[src/rtl/cache_ctrl_fsm_param.sv]
// Cache controller FSM between the CPU request port, the tag/data arrays and
// the memory port. Supports multi-beat line write-back and fill, selectable
// write-back / write-through policy, and a memory-stall timeout that aborts
// the request with an error response.
//
// Handshake rule for every valid/ready pair on this block: a transfer happens
// on a rising clk edge where valid and ready are both 1; once valid is raised
// it is held, with its qualifiers stable, until that edge (a timeout abort is
// the only exception on the memory side).
module cache_ctrl_fsm_param #(
  parameter int LINE_WORDS  = 4,
  parameter bit WRITE_BACK  = 1'b1,
  parameter int TIMEOUT_CYC = 255,
  localparam int BEAT_W = (LINE_WORDS > 1) ? $clog2(LINE_WORDS) : 1
) (
  input  logic              clk,
  input  logic              rst_b,
  input  logic              cpu_req_valid,
  input  logic              cpu_req_we,
  output logic              cpu_req_ready,
  output logic              cpu_resp_valid,
  output logic              cpu_resp_err,
  input  logic              hit,
  input  logic              dirty,
  output logic              mem_req_valid,
  output logic              mem_req_we,
  input  logic              mem_req_ready,
  input  logic              mem_beat_valid,
  output logic [BEAT_W-1:0] beat_idx,
  output logic              cache_write,
  output logic              tag_write,
  output logic              set_dirty,
  output logic              clr_dirty,
  output logic [2:0]        state
);

  typedef enum logic [2:0] {
    S_IDLE      = 3'd0,
    S_LOOKUP    = 3'd1,
    S_WB_REQ    = 3'd2,
    S_WB_DATA   = 3'd3,
    S_FILL_REQ  = 3'd4,
    S_FILL_DATA = 3'd5,
    S_WT_WRITE  = 3'd6,
    S_RESPOND   = 3'd7
  } state_t;

  localparam int CNT_W = (TIMEOUT_CYC > 1) ? $clog2(TIMEOUT_CYC + 1) : 1;
  localparam logic [CNT_W-1:0]  TMO_LAST  = CNT_W'((TIMEOUT_CYC > 0) ? TIMEOUT_CYC - 1 : 0);
  localparam logic [BEAT_W-1:0] LAST_BEAT = BEAT_W'(LINE_WORDS - 1);

  state_t             state_q;
  logic [BEAT_W-1:0]  beat_q;
  logic [CNT_W-1:0]   tmo_cnt;
  logic               op_we;
  logic               err_q;
  logic               mem_wait;
  logic               mem_progress;

  // States that wait on the memory side, and whether memory moved this cycle.
  assign mem_wait     = (state_q == S_WB_REQ) || (state_q == S_WB_DATA) ||
                        (state_q == S_FILL_REQ) || (state_q == S_FILL_DATA) ||
                        (state_q == S_WT_WRITE);
  assign mem_progress = mem_req_ready ||
                        (mem_beat_valid && ((state_q == S_WB_DATA) || (state_q == S_FILL_DATA)));

  // Control state, beat counter, latched op, error flag and stall timer.
  always_ff @(posedge clk or negedge rst_b) begin
    if (!rst_b) begin
      state_q <= S_IDLE;
      beat_q  <= '0;
      tmo_cnt <= '0;
      op_we   <= 1'b0;
      err_q   <= 1'b0;
    end else begin
      case (state_q)
        S_IDLE: begin
          if (cpu_req_valid) begin
            op_we   <= cpu_req_we;
            state_q <= S_LOOKUP;
          end
        end
        S_LOOKUP: begin
          if (hit) begin
            if (op_we && !WRITE_BACK) state_q <= S_WT_WRITE;
            else                      state_q <= S_RESPOND;
          end else if (WRITE_BACK && dirty) begin
            state_q <= S_WB_REQ;
          end else if (!WRITE_BACK && op_we) begin
            state_q <= S_WT_WRITE;  // no write-allocate
          end else begin
            state_q <= S_FILL_REQ;
          end
        end
        S_WB_REQ: begin
          if (mem_req_ready) begin
            beat_q  <= '0;
            state_q <= S_WB_DATA;
          end
        end
        S_WB_DATA: begin
          if (mem_beat_valid) begin
            if (beat_q == LAST_BEAT) begin
              beat_q  <= '0;
              state_q <= S_FILL_REQ;
            end else begin
              beat_q <= beat_q + BEAT_W'(1);
            end
          end
        end
        S_FILL_REQ: begin
          if (mem_req_ready) begin
            beat_q  <= '0;
            state_q <= S_FILL_DATA;
          end
        end
        S_FILL_DATA: begin
          if (mem_beat_valid) begin
            if (beat_q == LAST_BEAT) begin
              beat_q  <= '0;
              state_q <= S_LOOKUP;  // replay the lookup; it should now hit
            end else begin
              beat_q <= beat_q + BEAT_W'(1);
            end
          end
        end
        S_WT_WRITE: begin
          if (mem_req_ready) state_q <= S_RESPOND;
        end
        S_RESPOND: begin
          err_q   <= 1'b0;
          state_q <= S_IDLE;
        end
        default: state_q <= S_IDLE;
      endcase

      // Stall timer: any memory progress or leaving the wait states restarts it.
      if (!mem_wait || mem_progress || (TIMEOUT_CYC == 0)) begin
        tmo_cnt <= '0;
      end else if (tmo_cnt == TMO_LAST) begin
        tmo_cnt <= '0;
        beat_q  <= '0;
        err_q   <= 1'b1;
        state_q <= S_RESPOND;
      end else begin
        tmo_cnt <= tmo_cnt + CNT_W'(1);
      end
    end
  end

  // Output decode from state; LOOKUP and the data phases also look at inputs.
  always_comb begin
    cpu_req_ready  = 1'b0;
    cpu_resp_valid = 1'b0;
    cpu_resp_err   = 1'b0;
    mem_req_valid  = 1'b0;
    mem_req_we     = 1'b0;
    cache_write    = 1'b0;
    tag_write      = 1'b0;
    set_dirty      = 1'b0;
    clr_dirty      = 1'b0;
    case (state_q)
      S_IDLE:      cpu_req_ready = 1'b1;
      S_LOOKUP: begin
        if (hit && op_we) begin
          cache_write = 1'b1;
          set_dirty   = WRITE_BACK;
        end
      end
      S_WB_REQ: begin
        mem_req_valid = 1'b1;
        mem_req_we    = 1'b1;
      end
      S_WB_DATA:   clr_dirty = mem_beat_valid && (beat_q == LAST_BEAT);
      S_FILL_REQ:  mem_req_valid = 1'b1;
      S_FILL_DATA: begin
        cache_write = mem_beat_valid;
        tag_write   = mem_beat_valid && (beat_q == LAST_BEAT);
      end
      S_WT_WRITE: begin
        mem_req_valid = 1'b1;
        mem_req_we    = 1'b1;
      end
      S_RESPOND: begin
        cpu_resp_valid = 1'b1;
        cpu_resp_err   = err_q;
      end
      default: ;
    endcase
  end

  assign beat_idx = beat_q;
  assign state    = state_q;

endmodule

[config.mk]
export PLATFORM = asap7
export DESIGN_NAME = cache_ctrl_fsm_param
export DESIGN_NICKNAME = d
export VERILOG_FILES = /design/src/rtl/cache_ctrl_fsm_param.sv
export SDC_FILE = /design/constraint.sdc
export NUM_CORES = 1
export LEC_CHECK = 0
export BUFFER_PORTS_ARGS = -buffer_cell BUFx4_ASAP7_75t_R
export CAP_MARGIN = 20
export CELL_PAD_IN_SITES_DETAIL_PLACEMENT = 0
export CELL_PAD_IN_SITES_GLOBAL_PLACEMENT = 1
export CORE_UTILIZATION = 43
export CORNER = BC
export DETAILED_ROUTE_END_ITERATION = 6
export PLACE_DENSITY = 0.87
export SLEW_MARGIN = 30
export SYNTH_ARGS = -nofsm -noshare
export SYNTH_HDL_FRONTEND = slang
export SYNTH_SLANG_ARGS = --single-unit
[constraint.sdc]
# times in ps, capacitances in fF
create_clock -name clk -period 220 [get_ports clk]
set_clock_uncertainty 5 [all_clocks]
set_input_delay 66 -clock clk [delete_from_list [all_inputs] [get_ports clk]]
set_output_delay 66 -clock clk [all_outputs]
set_load 0.5 [all_outputs]
======== Yosys cells after proc, flatten, opt, wreduce, memory -nomap -nowiden ========
Cells that the tools add are included.
word-level totals
  register bits ........................... 15
  input bits .............................. 8
  output and inout bits ................... 14
  word-level logic and storage cells ...... 67
cells by class
  $add $sub $neg .......................... 2
  equality and inequality tests ........... 9
  multiplexer cells ....................... 34
  reductions and logical operators ........ 17
operator list
  kind                                                             number
  3-bit two-way mux                                                12
  3-bit one-hot mux with 8 select lines                            1
  8-bit two-way mux                                                2
  3-bit == test, second input constant                             4
  1-bit two-way mux                                                12
  2-bit two-way mux                                                5
  8-bit by 1-bit adder with 8-bit output, second input constant    1
  8-bit == test, second input constant                             1
  1-bit logical OR                                                 7
  3-bit by 2-bit == test with 1-bit output, second input constant  2
  2-bit OR reduction                                               3
  2-bit one-hot mux with 2 select lines                            1
  3-bit by 1-bit == test with 1-bit output, second input constant  1
  1-bit logical AND                                                3
  3-bit zero test                                                  1
  3-bit OR reduction                                               1
  2-bit by 1-bit adder with 2-bit output, second input constant    1
  2-bit == test, second input constant                             1
  1-bit one-hot mux with 2 select lines                            1
  2-bit AND reduction                                              1
  1-bit zero test                                                  1

======== Logic depth before layout (Yosys ltp) ========
Gate-level depths: netlist (run 1).
  depth after elaboration ................. 8
  gate-level depth with buffers ........... 6
  mapped depth without buffers ............ 4

======== Least setup slack after synthesis (run 1) ========
Ideal clock, no wire load.
  kind .................................... input to output
  start ................................... input port mem_beat_valid
  end ..................................... output port tag_write
  data arrival time ....................... 130.7 ps
  data required time ...................... 149.0 ps
  path slack .............................. 18.3 ps
  cell stages on the path ................. 4
  buffers on the path ..................... 0
  cells stage by stage .................... INVx1 > OR3x1 > OR4x1 > INVx1
on the way
  longest elaborated chain between the ends .. 2
RTL lines
  element            RTL line  RTL
  from (decl)        28        input logic mem_beat_valid,
  1-bit logical AND  178       tag_write = mem_beat_valid && (beat_q == LAST_BEAT);
  1-bit two-way mux  162       case (state_q)
  to (decl)          31        output logic tag_write,
Every way passes these cells.

======== Worst setup path in the final report (run 1) ========
  start ................................... register beat_q[0], in the netlist beat_idx[0]
  end ..................................... output port clr_dirty
on the way
  longest elaborated chain between the ends .. 3
RTL lines
  element                 RTL line  RTL
  from (decl)             53        logic [BEAT_W-1:0] beat_q;
  from (signal assigned)  107       beat_q <= beat_q + BEAT_W'(1);
  from (signal assigned)  123       beat_q <= beat_q + BEAT_W'(1);
  2-bit == test           174       S_WB_DATA: clr_dirty = mem_beat_valid && (beat_q == LAST_BEAT);
  1-bit logical AND       174
  1-bit two-way mux       162
  to (decl)               33        output logic clr_dirty,
Every way passes these cells.

==> impl_metrics.ini, run 1 <==
[route]
wl_m3_um = 152
drt-m2-wl_um = 125
wl_um = 314
via_per_inst = 5.95
drt_iter0_drc = 28
vias = 1285
wl_per_cell_um = 1.45
drc_errors = 0
ant_nets = 0
first_pass_iters = 2
wl_m4_um = 21

[job]
cap_violations = 0

[yosys]
synth-seq-cells = 15
syn_inst = 118
netlist-cell-type-count = 32
synth_area_um2 = 15.4
syn_avg_cell_area_um2 = 0.130
yosysSeqAreaShare = 0.370
yosys_warnings = 1

[timing]
fmax_ghz = 4.24
rsz0062_at_grt = true
finalMaxSlewViolations = 0
setup_slack_ps = -16.0
tightest_slew_ps = 46.8
setup_violations = 8
period_share = 1.07
slew-limit-headroom = 0.854
hold_slack_ps = 28.0
fin_tns_setup_ps = -88.6
hold_violations = 0
finalCriticalPeriod_ps = 236

[setup_path]
arrival_ps = 165
crit_type = reg2out
path_cells = INVx1 -> AND3x1 -> AND3x1 -> BUFx4
critPathLaunchType = flop
cp_slowest_cell = DFFASRHQNx1
critPathRequiredTime_ps = 149
crit_top_cell = AND3x1
worst_path_largest_cell_delay_ps = 53
cp_max_fo = 4
critPathCaptureType = primary output

[placed_design]
post-dp-hpwl_um = 226
io_buffers = 21
gp_congestion = 0.492
place_inst = 198

[clock_network]
cts_buffer_depth = 2
clockRootBuffer = BUFx2
htree_levels = 1
clock_latency_ps = 33
numCtsBuffers = 3
clkTransAtPathRegs_ps = 22
cts_tree = built
clkSinkCount = 15

[power]
power_density_nw_per_um2 = 31800
p_comb_frac = 0.660
p_seq_frac = 0.216
p_leak_nw = 12.1
fin_total_pwr_w = 0.000679
irDropWorstVdd_mv = 7.08
p_sw_frac = 0.368
p_switching_w = 0.000250
power_frac_clock = 0.124
p_int_w = 0.000429

[finish]
drive_gt1_frac = 0.494
layout.cells.non_filler = 216
utilization = 0.634
nets = 183
antenna_cells = 0
area_delta_synth_final_pct = 39.1

[global_route]
grt_pass1_wl_um = 516
grt_overflow_total = 0
grt_pass1_vias = 1189
grt_max_degree = 16
grt_usage = 0.0650

[worst_hold_path]
min_path_type = in2async

[die]
io_pins = 22
start_util = 0.456
die_area_um2 = 63.6
die_w_um = 7.98
row_count = 21
die_y_um = 7.98
core-area_um2 = 33.7

[status]
violations = setup timing
status = finished, violations left
==> metal layers <==
layer  global-route usage  vias to the layer above  part of all wire
M1                      -                      495                 -
M2                  0.143                      708              0.40
M3                  0.130                       64              0.48
M4                 0.0205                       18             0.067
M5                 0.0266                        0             0.045
M6                      0                        0                 0
M7                      0                        -                 0
==> synthesized netlist by cell type <==
master | number | share of area
DFFASRHQNx1 | 15 | 0.37
INVx1 | 15 | 0.043
AND3x1 | 12 | 0.068
OA21x2 | 10 | 0.066
AND2x2 | 7 | 0.040
AO21x1 | 5 | 0.028
NAND2x1 | 5 | 0.028
OR4x1 | 5 | 0.033
NOR2x1 | 4 | 0.023
OR3x1 | 4 | 0.023
OR3x2 | 4 | 0.027
BUFx3 | 3 | 0.017
BUFx6f | 3 | 0.028
OR2x2 | 3 | 0.017
OR4x2 | 3 | 0.023
AND4x1 | 2 | 0.013
AOI21x1 | 2 | 0.015
INVx2 | 2 | 0.0076
AND3x2 | 1 | 0.0066
AND3x4 | 1 | 0.013
AO21x2 | 1 | 0.0066
AO22x1 | 1 | 0.0085
AOI221x1 | 1 | 0.013
NOR2x2 | 1 | 0.0095
NOR3x1 | 1 | 0.010
OA211x2 | 1 | 0.0076
OAI21x1 | 1 | 0.0076
OAI22x1 | 1 | 0.0095
TIEHIx1 | 1 | 0.0028
XNOR2x1 | 1 | 0.011
XNOR2x2 | 1 | 0.010
XOR2x2 | 1 | 0.010
==> worst max-delay path, delay by kind of cell (launching register included) <==
kind | cells | cell delay [ps]
simple gates | 2 | 44
flops | 1 | 53
buf+inv | 2 | 35
==> cells by family (layout without fill, tap and decap cells) <==
| kind of cell | Yosys count | count (layout) | synth area share |
|---|---|---|---|
| AO/OA/AOI/OAI | 23 | 23 | 0.163 |
| XOR/XNOR | 3 | 3 | 0.0323 |
| buffers and inverters | 23 | 65 | 0.0959 |
| flip-flops | 15 | 15 | 0.370 |
| other | 1 | 15 | 0.00285 |
| AND/OR/NAND/NOR | 53 | 53 | 0.335 |
==> area by class of cell <==
type / count / area (um2)
Fill cell: 184 / 12.3
Tie cell: 15 / 0.656
Timing Repair Buffer: 44 / 4.30
Multi-Input combinational cell: 79 / 8.27
Clock buffer: 4 / 0.452
Sequential cell: 15 / 5.69
Inverter: 17 / 0.773
Tap cell: 42 / 1.22
==> final timing paths <==
kind	end	cells after the start	from	slack [ps]
min	tmo_cnt[6]	1	rst_b	28
max in group asynchronous	beat_idx[0]	1	rst_b	169
max	clr_dirty	4	beat_idx[0]	-16
max reg2reg	beat_idx[0]	6	state[1]	26
min reg2reg	err_q	2	err_q	49
min in group clk	op_we	2	cpu_req_we	47
==> registers in the layout (all words and copies together), names as in the netlist <==
register  cells
tmo_cnt       8
op_we         1
beat_idx      2
state         3
err_q         1
==> stage by stage <==
| step | worst slack, ps | area (um2) |
|---|---|---|
| 2_1_floorplan | 18.3 | 16.0 |
| 3_3_place_gp | -14.1 | 19.4 |
| 3_5_place_dp | -14.7 | 19.4 |
| 4_1_cts | -16.9 | 20.9 |
| 5_1_grt | -19.9 | 21.4 |
| 6_report | -16.0 | 21.4 |
==> layout by cell type (no fill, tap or decap), types with 2 or more instances in the layout <==
cell type and instances:
OA21x2 10, OR4x1 5, AND4x1 2, OR2x2 3
TIEHIx1 15, AND2x2 7, AO21x1 5, INVx2 2
OR3x1 4, OR3x2 4, NAND2x1 4, NOR2x2 2
BUFx4f 6, AND3x1 12, BUFx4 15, AOI21x1 2
BUFx3 22, DFFASRHQNx1 15, BUFx2 3, OR4x2 3
INVx1 15, NOR2x1 3
==> power by group through the flow <==
stage / logic [W] / registers, W / clock network (W)
4_1_cts: 0.000414 / 0.000147 / 0.0000849
5_1_grt: 0.000466 / 0.000148 / 0.0000870
6_report: 0.000448 / 0.000147 / 0.0000840
2_1_floorplan: 0.000289 / 0.000133 / 0
3_5_place_dp: 0.000353 / 0.000155 / 0
3_3_place_gp: 0.000353 / 0.000155 / 0
==> timing repair <==
| action | in CTS | in global routing |
|---|---|---|
| endpoints found under the setup margin | 9 | 9 |
| endpoints found under the hold margin | 0 | 0 |
| gates resized for setup | 6 | 3 |
| hold buffers | 0 | 0 |
| setup buffers | 10 | 4 |
| pin swaps | 8 | 9 |
Note: power is estimated with default switching activity, not from simulation.
==> run 2: changes to the inputs <==
--- a/config.mk
+++ b/config.mk
@@ -9,10 +9,10 @@
 export CAP_MARGIN = 20
 export CELL_PAD_IN_SITES_DETAIL_PLACEMENT = 0
 export CELL_PAD_IN_SITES_GLOBAL_PLACEMENT = 1
-export CORE_UTILIZATION = 43
+export CORE_UTILIZATION = 39
 export CORNER = BC
 export DETAILED_ROUTE_END_ITERATION = 6
-export PLACE_DENSITY = 0.87
+export PLACE_DENSITY = 0.83
 export SLEW_MARGIN = 30
 export SYNTH_ARGS = -nofsm -noshare
 export SYNTH_HDL_FRONTEND = slang
==> constraint.sdc (replaced) <==
# times in ps, capacitances in fF
create_clock -name clk -period 193 [get_ports clk]
set_clock_uncertainty 5 [all_clocks]
set_input_delay 57.9 -clock clk [delete_from_list [all_inputs] [get_ports clk]]
set_output_delay 57.9 -clock clk [all_outputs]
set_load 0.5 [all_outputs]
==> impl_metrics.ini, run 2 (synthesis gave the netlist of run 1 again) <==
[status]
status = finished, violations left
violations = setup timing

[clock_network]
clock_latency_ps = 32
clockRootBuffer = BUFx2
clkTransAtPathRegs_ps = 20
htree_levels = 1
numCtsBuffers = 3
clkSinkCount = 15
cts_buffer_depth = 2
cts_tree = built

[die]
io_pins = 22
core-area_um2 = 36.9
die_y_um = 8.27
row_count = 22
start_util = 0.416
die_area_um2 = 68.5
die_w_um = 8.27

[setup_path]
reg2reg_from = state[2]
r2r_end = beat_idx[0]
cp_slowest_cell = DFFASRHQNx1
endpoint = tag_write
reg2reg_depth = 6
crit_buf_inv = 2
cp_max_fo = 4
crit_type = reg2out
worst_path_largest_cell_delay_ps = 52
path_cells = OR3x1 -> OR4x1 -> INVx1 -> BUFx4f
critPathLaunchType = flop
r2r_slack_ps = 6
critPathRequiredTime_ps = 130
arrival_ps = 159
critPathCaptureType = primary output
critPathLaunch = beat_idx[1]
cp_top_family = simple AND/OR/NAND/NOR gates
cp.depth = 4

[timing]
slew-limit-headroom = 0.855
setup_violations = 9
setup_slack_ps = -28.4
rsz0062_at_grt = true
hold_violations = 0
fmax_ghz = 4.52
finalCriticalPeriod_ps = 221
finalMaxSlewViolations = 0
period_share = 1.15
tightest_slew_ps = 46.5

[power]
p_sw_frac = 0.373
power_density_nw_per_um2 = 35500
p_seq_frac = 0.209
fin_total_pwr_w = 0.000772
p_switching_w = 0.000287
p_leak_nw = 12.6
p_comb_frac = 0.706
irDropWorstVdd_mv = 7.62
p_int_w = 0.000484
power_frac_clock = 0.084

[route]
ant_nets = 0
wl_um = 313
via_per_inst = 5.65
first_pass_iters = 2
drc_errors = 0
drt_iter0_drc = 19
wl_per_cell_um = 1.44
vias = 1231

[finish]
nets = 183
largest_reg_flops = 8
post-route-cell-area_um2 = 21.7
regMostFlops = tmo_cnt
final_common_cell = BUFx3
drive_gt1_frac = 0.494
antenna_cells = 0
area_delta_synth_final_pct = 41.6
layout_common_cells = 18 x BUFx3, 15 x DFFASRHQNx1, 15 x TIEHIx1, 14 x INVx1, 12 x BUFx4

[placed_design]
placed_cell_area_um2 = 20.0
post-dp-hpwl_um = 236
io_buffers = 21
gp_congestion = 0.496

[global_route]
grt_pass1_vias = 1295
grt_pass1_wl_um = 547
grt_overflow_total = 0
grt_max_degree = 16
grt_usage = 0.0627

[job]
cap_violations = 0

[worst_hold_path]
min_path_type = in2async
==> run 2: stage by stage <==
step | hold slack, ps | utilization | std cells | setup TNS [ps] | setup WS, ps
floorplan | 36.0 | - | 132 | 0 | 7.52
global route | 20.0 | 0.589 | 218 | -256 | -32.8
CTS | 21.5 | 0.589 | 219 | -211 | -28.0
detailed placement | 48.7 | 0.542 | 204 | -48.9 | -25.3
finish | 21.3 | 0.589 | 218 | -201 | -28.4
global placement | 47.6 | 0.542 | 204 | -48.5 | -24.7
==> run 2: power groups by stage <==
stage / Combinational [W] / Clock [W] / Sequential (W)
2_1_floorplan: 0.000329 / 0 / 0.000152
3_3_place_gp: 0.000437 / 0 / 0.000164
3_5_place_dp: 0.000439 / 0 / 0.000165
4_1_cts: 0.000543 / 0.0000664 / 0.000161
5_1_grt: 0.000566 / 0.0000694 / 0.000164
6_report: 0.000545 / 0.0000651 / 0.000162
==> run 2: layout make-up <==
type,instances,area [um2]
tie,15,0.656
multi-input combinational,79,8.33
fill,201,15.1
tap,44,1.28
sequential,15,5.69
clock buffer,4,0.292
timing repair buffer,44,4.67
inverter,17,0.831
==> run 2: timing repair <==
item                       CTS  global route
gates resized for setup     19             5
hold buffers                 0             0
setup buffers               11             1
setup endpoints to repair   11            12
pin swaps                    7             3
==> run 2: how the worst min path moves through the flow <==
stage / depth (start not counted) / endpoint / slack, ps / start
after floorplan: 0 / beat_idx[0] / 36 / rst_b
after global placement: 2 / err_q / 48 / err_q
after detailed placement: 2 / err_q / 49 / err_q
after CTS: 1 / tmo_cnt[5] / 21 / rst_b
after global routing: 1 / tmo_cnt[5] / 20 / rst_b
final: 1 / tmo_cnt[7] / 21 / rst_b
==> run 2: per-layer routing <==
metal  part of all wire  global-route usage  routed length [um]
M7                    0                   0                   0
M6                    0                   0                   0
M5                0.035              0.0226                  11
M4                0.070              0.0203                  22
M3                 0.52               0.134                 163
M2                 0.37               0.127                 115
==> run 2: worst reg2reg max path, stage delays in order, from the launching register on <==
cell         delay, ps
DFFASRHQNx1         51
BUFx3               21
BUFx3               15
XNOR2x1             18
OR4x1               27
OA211x2             30
NOR2x2               7
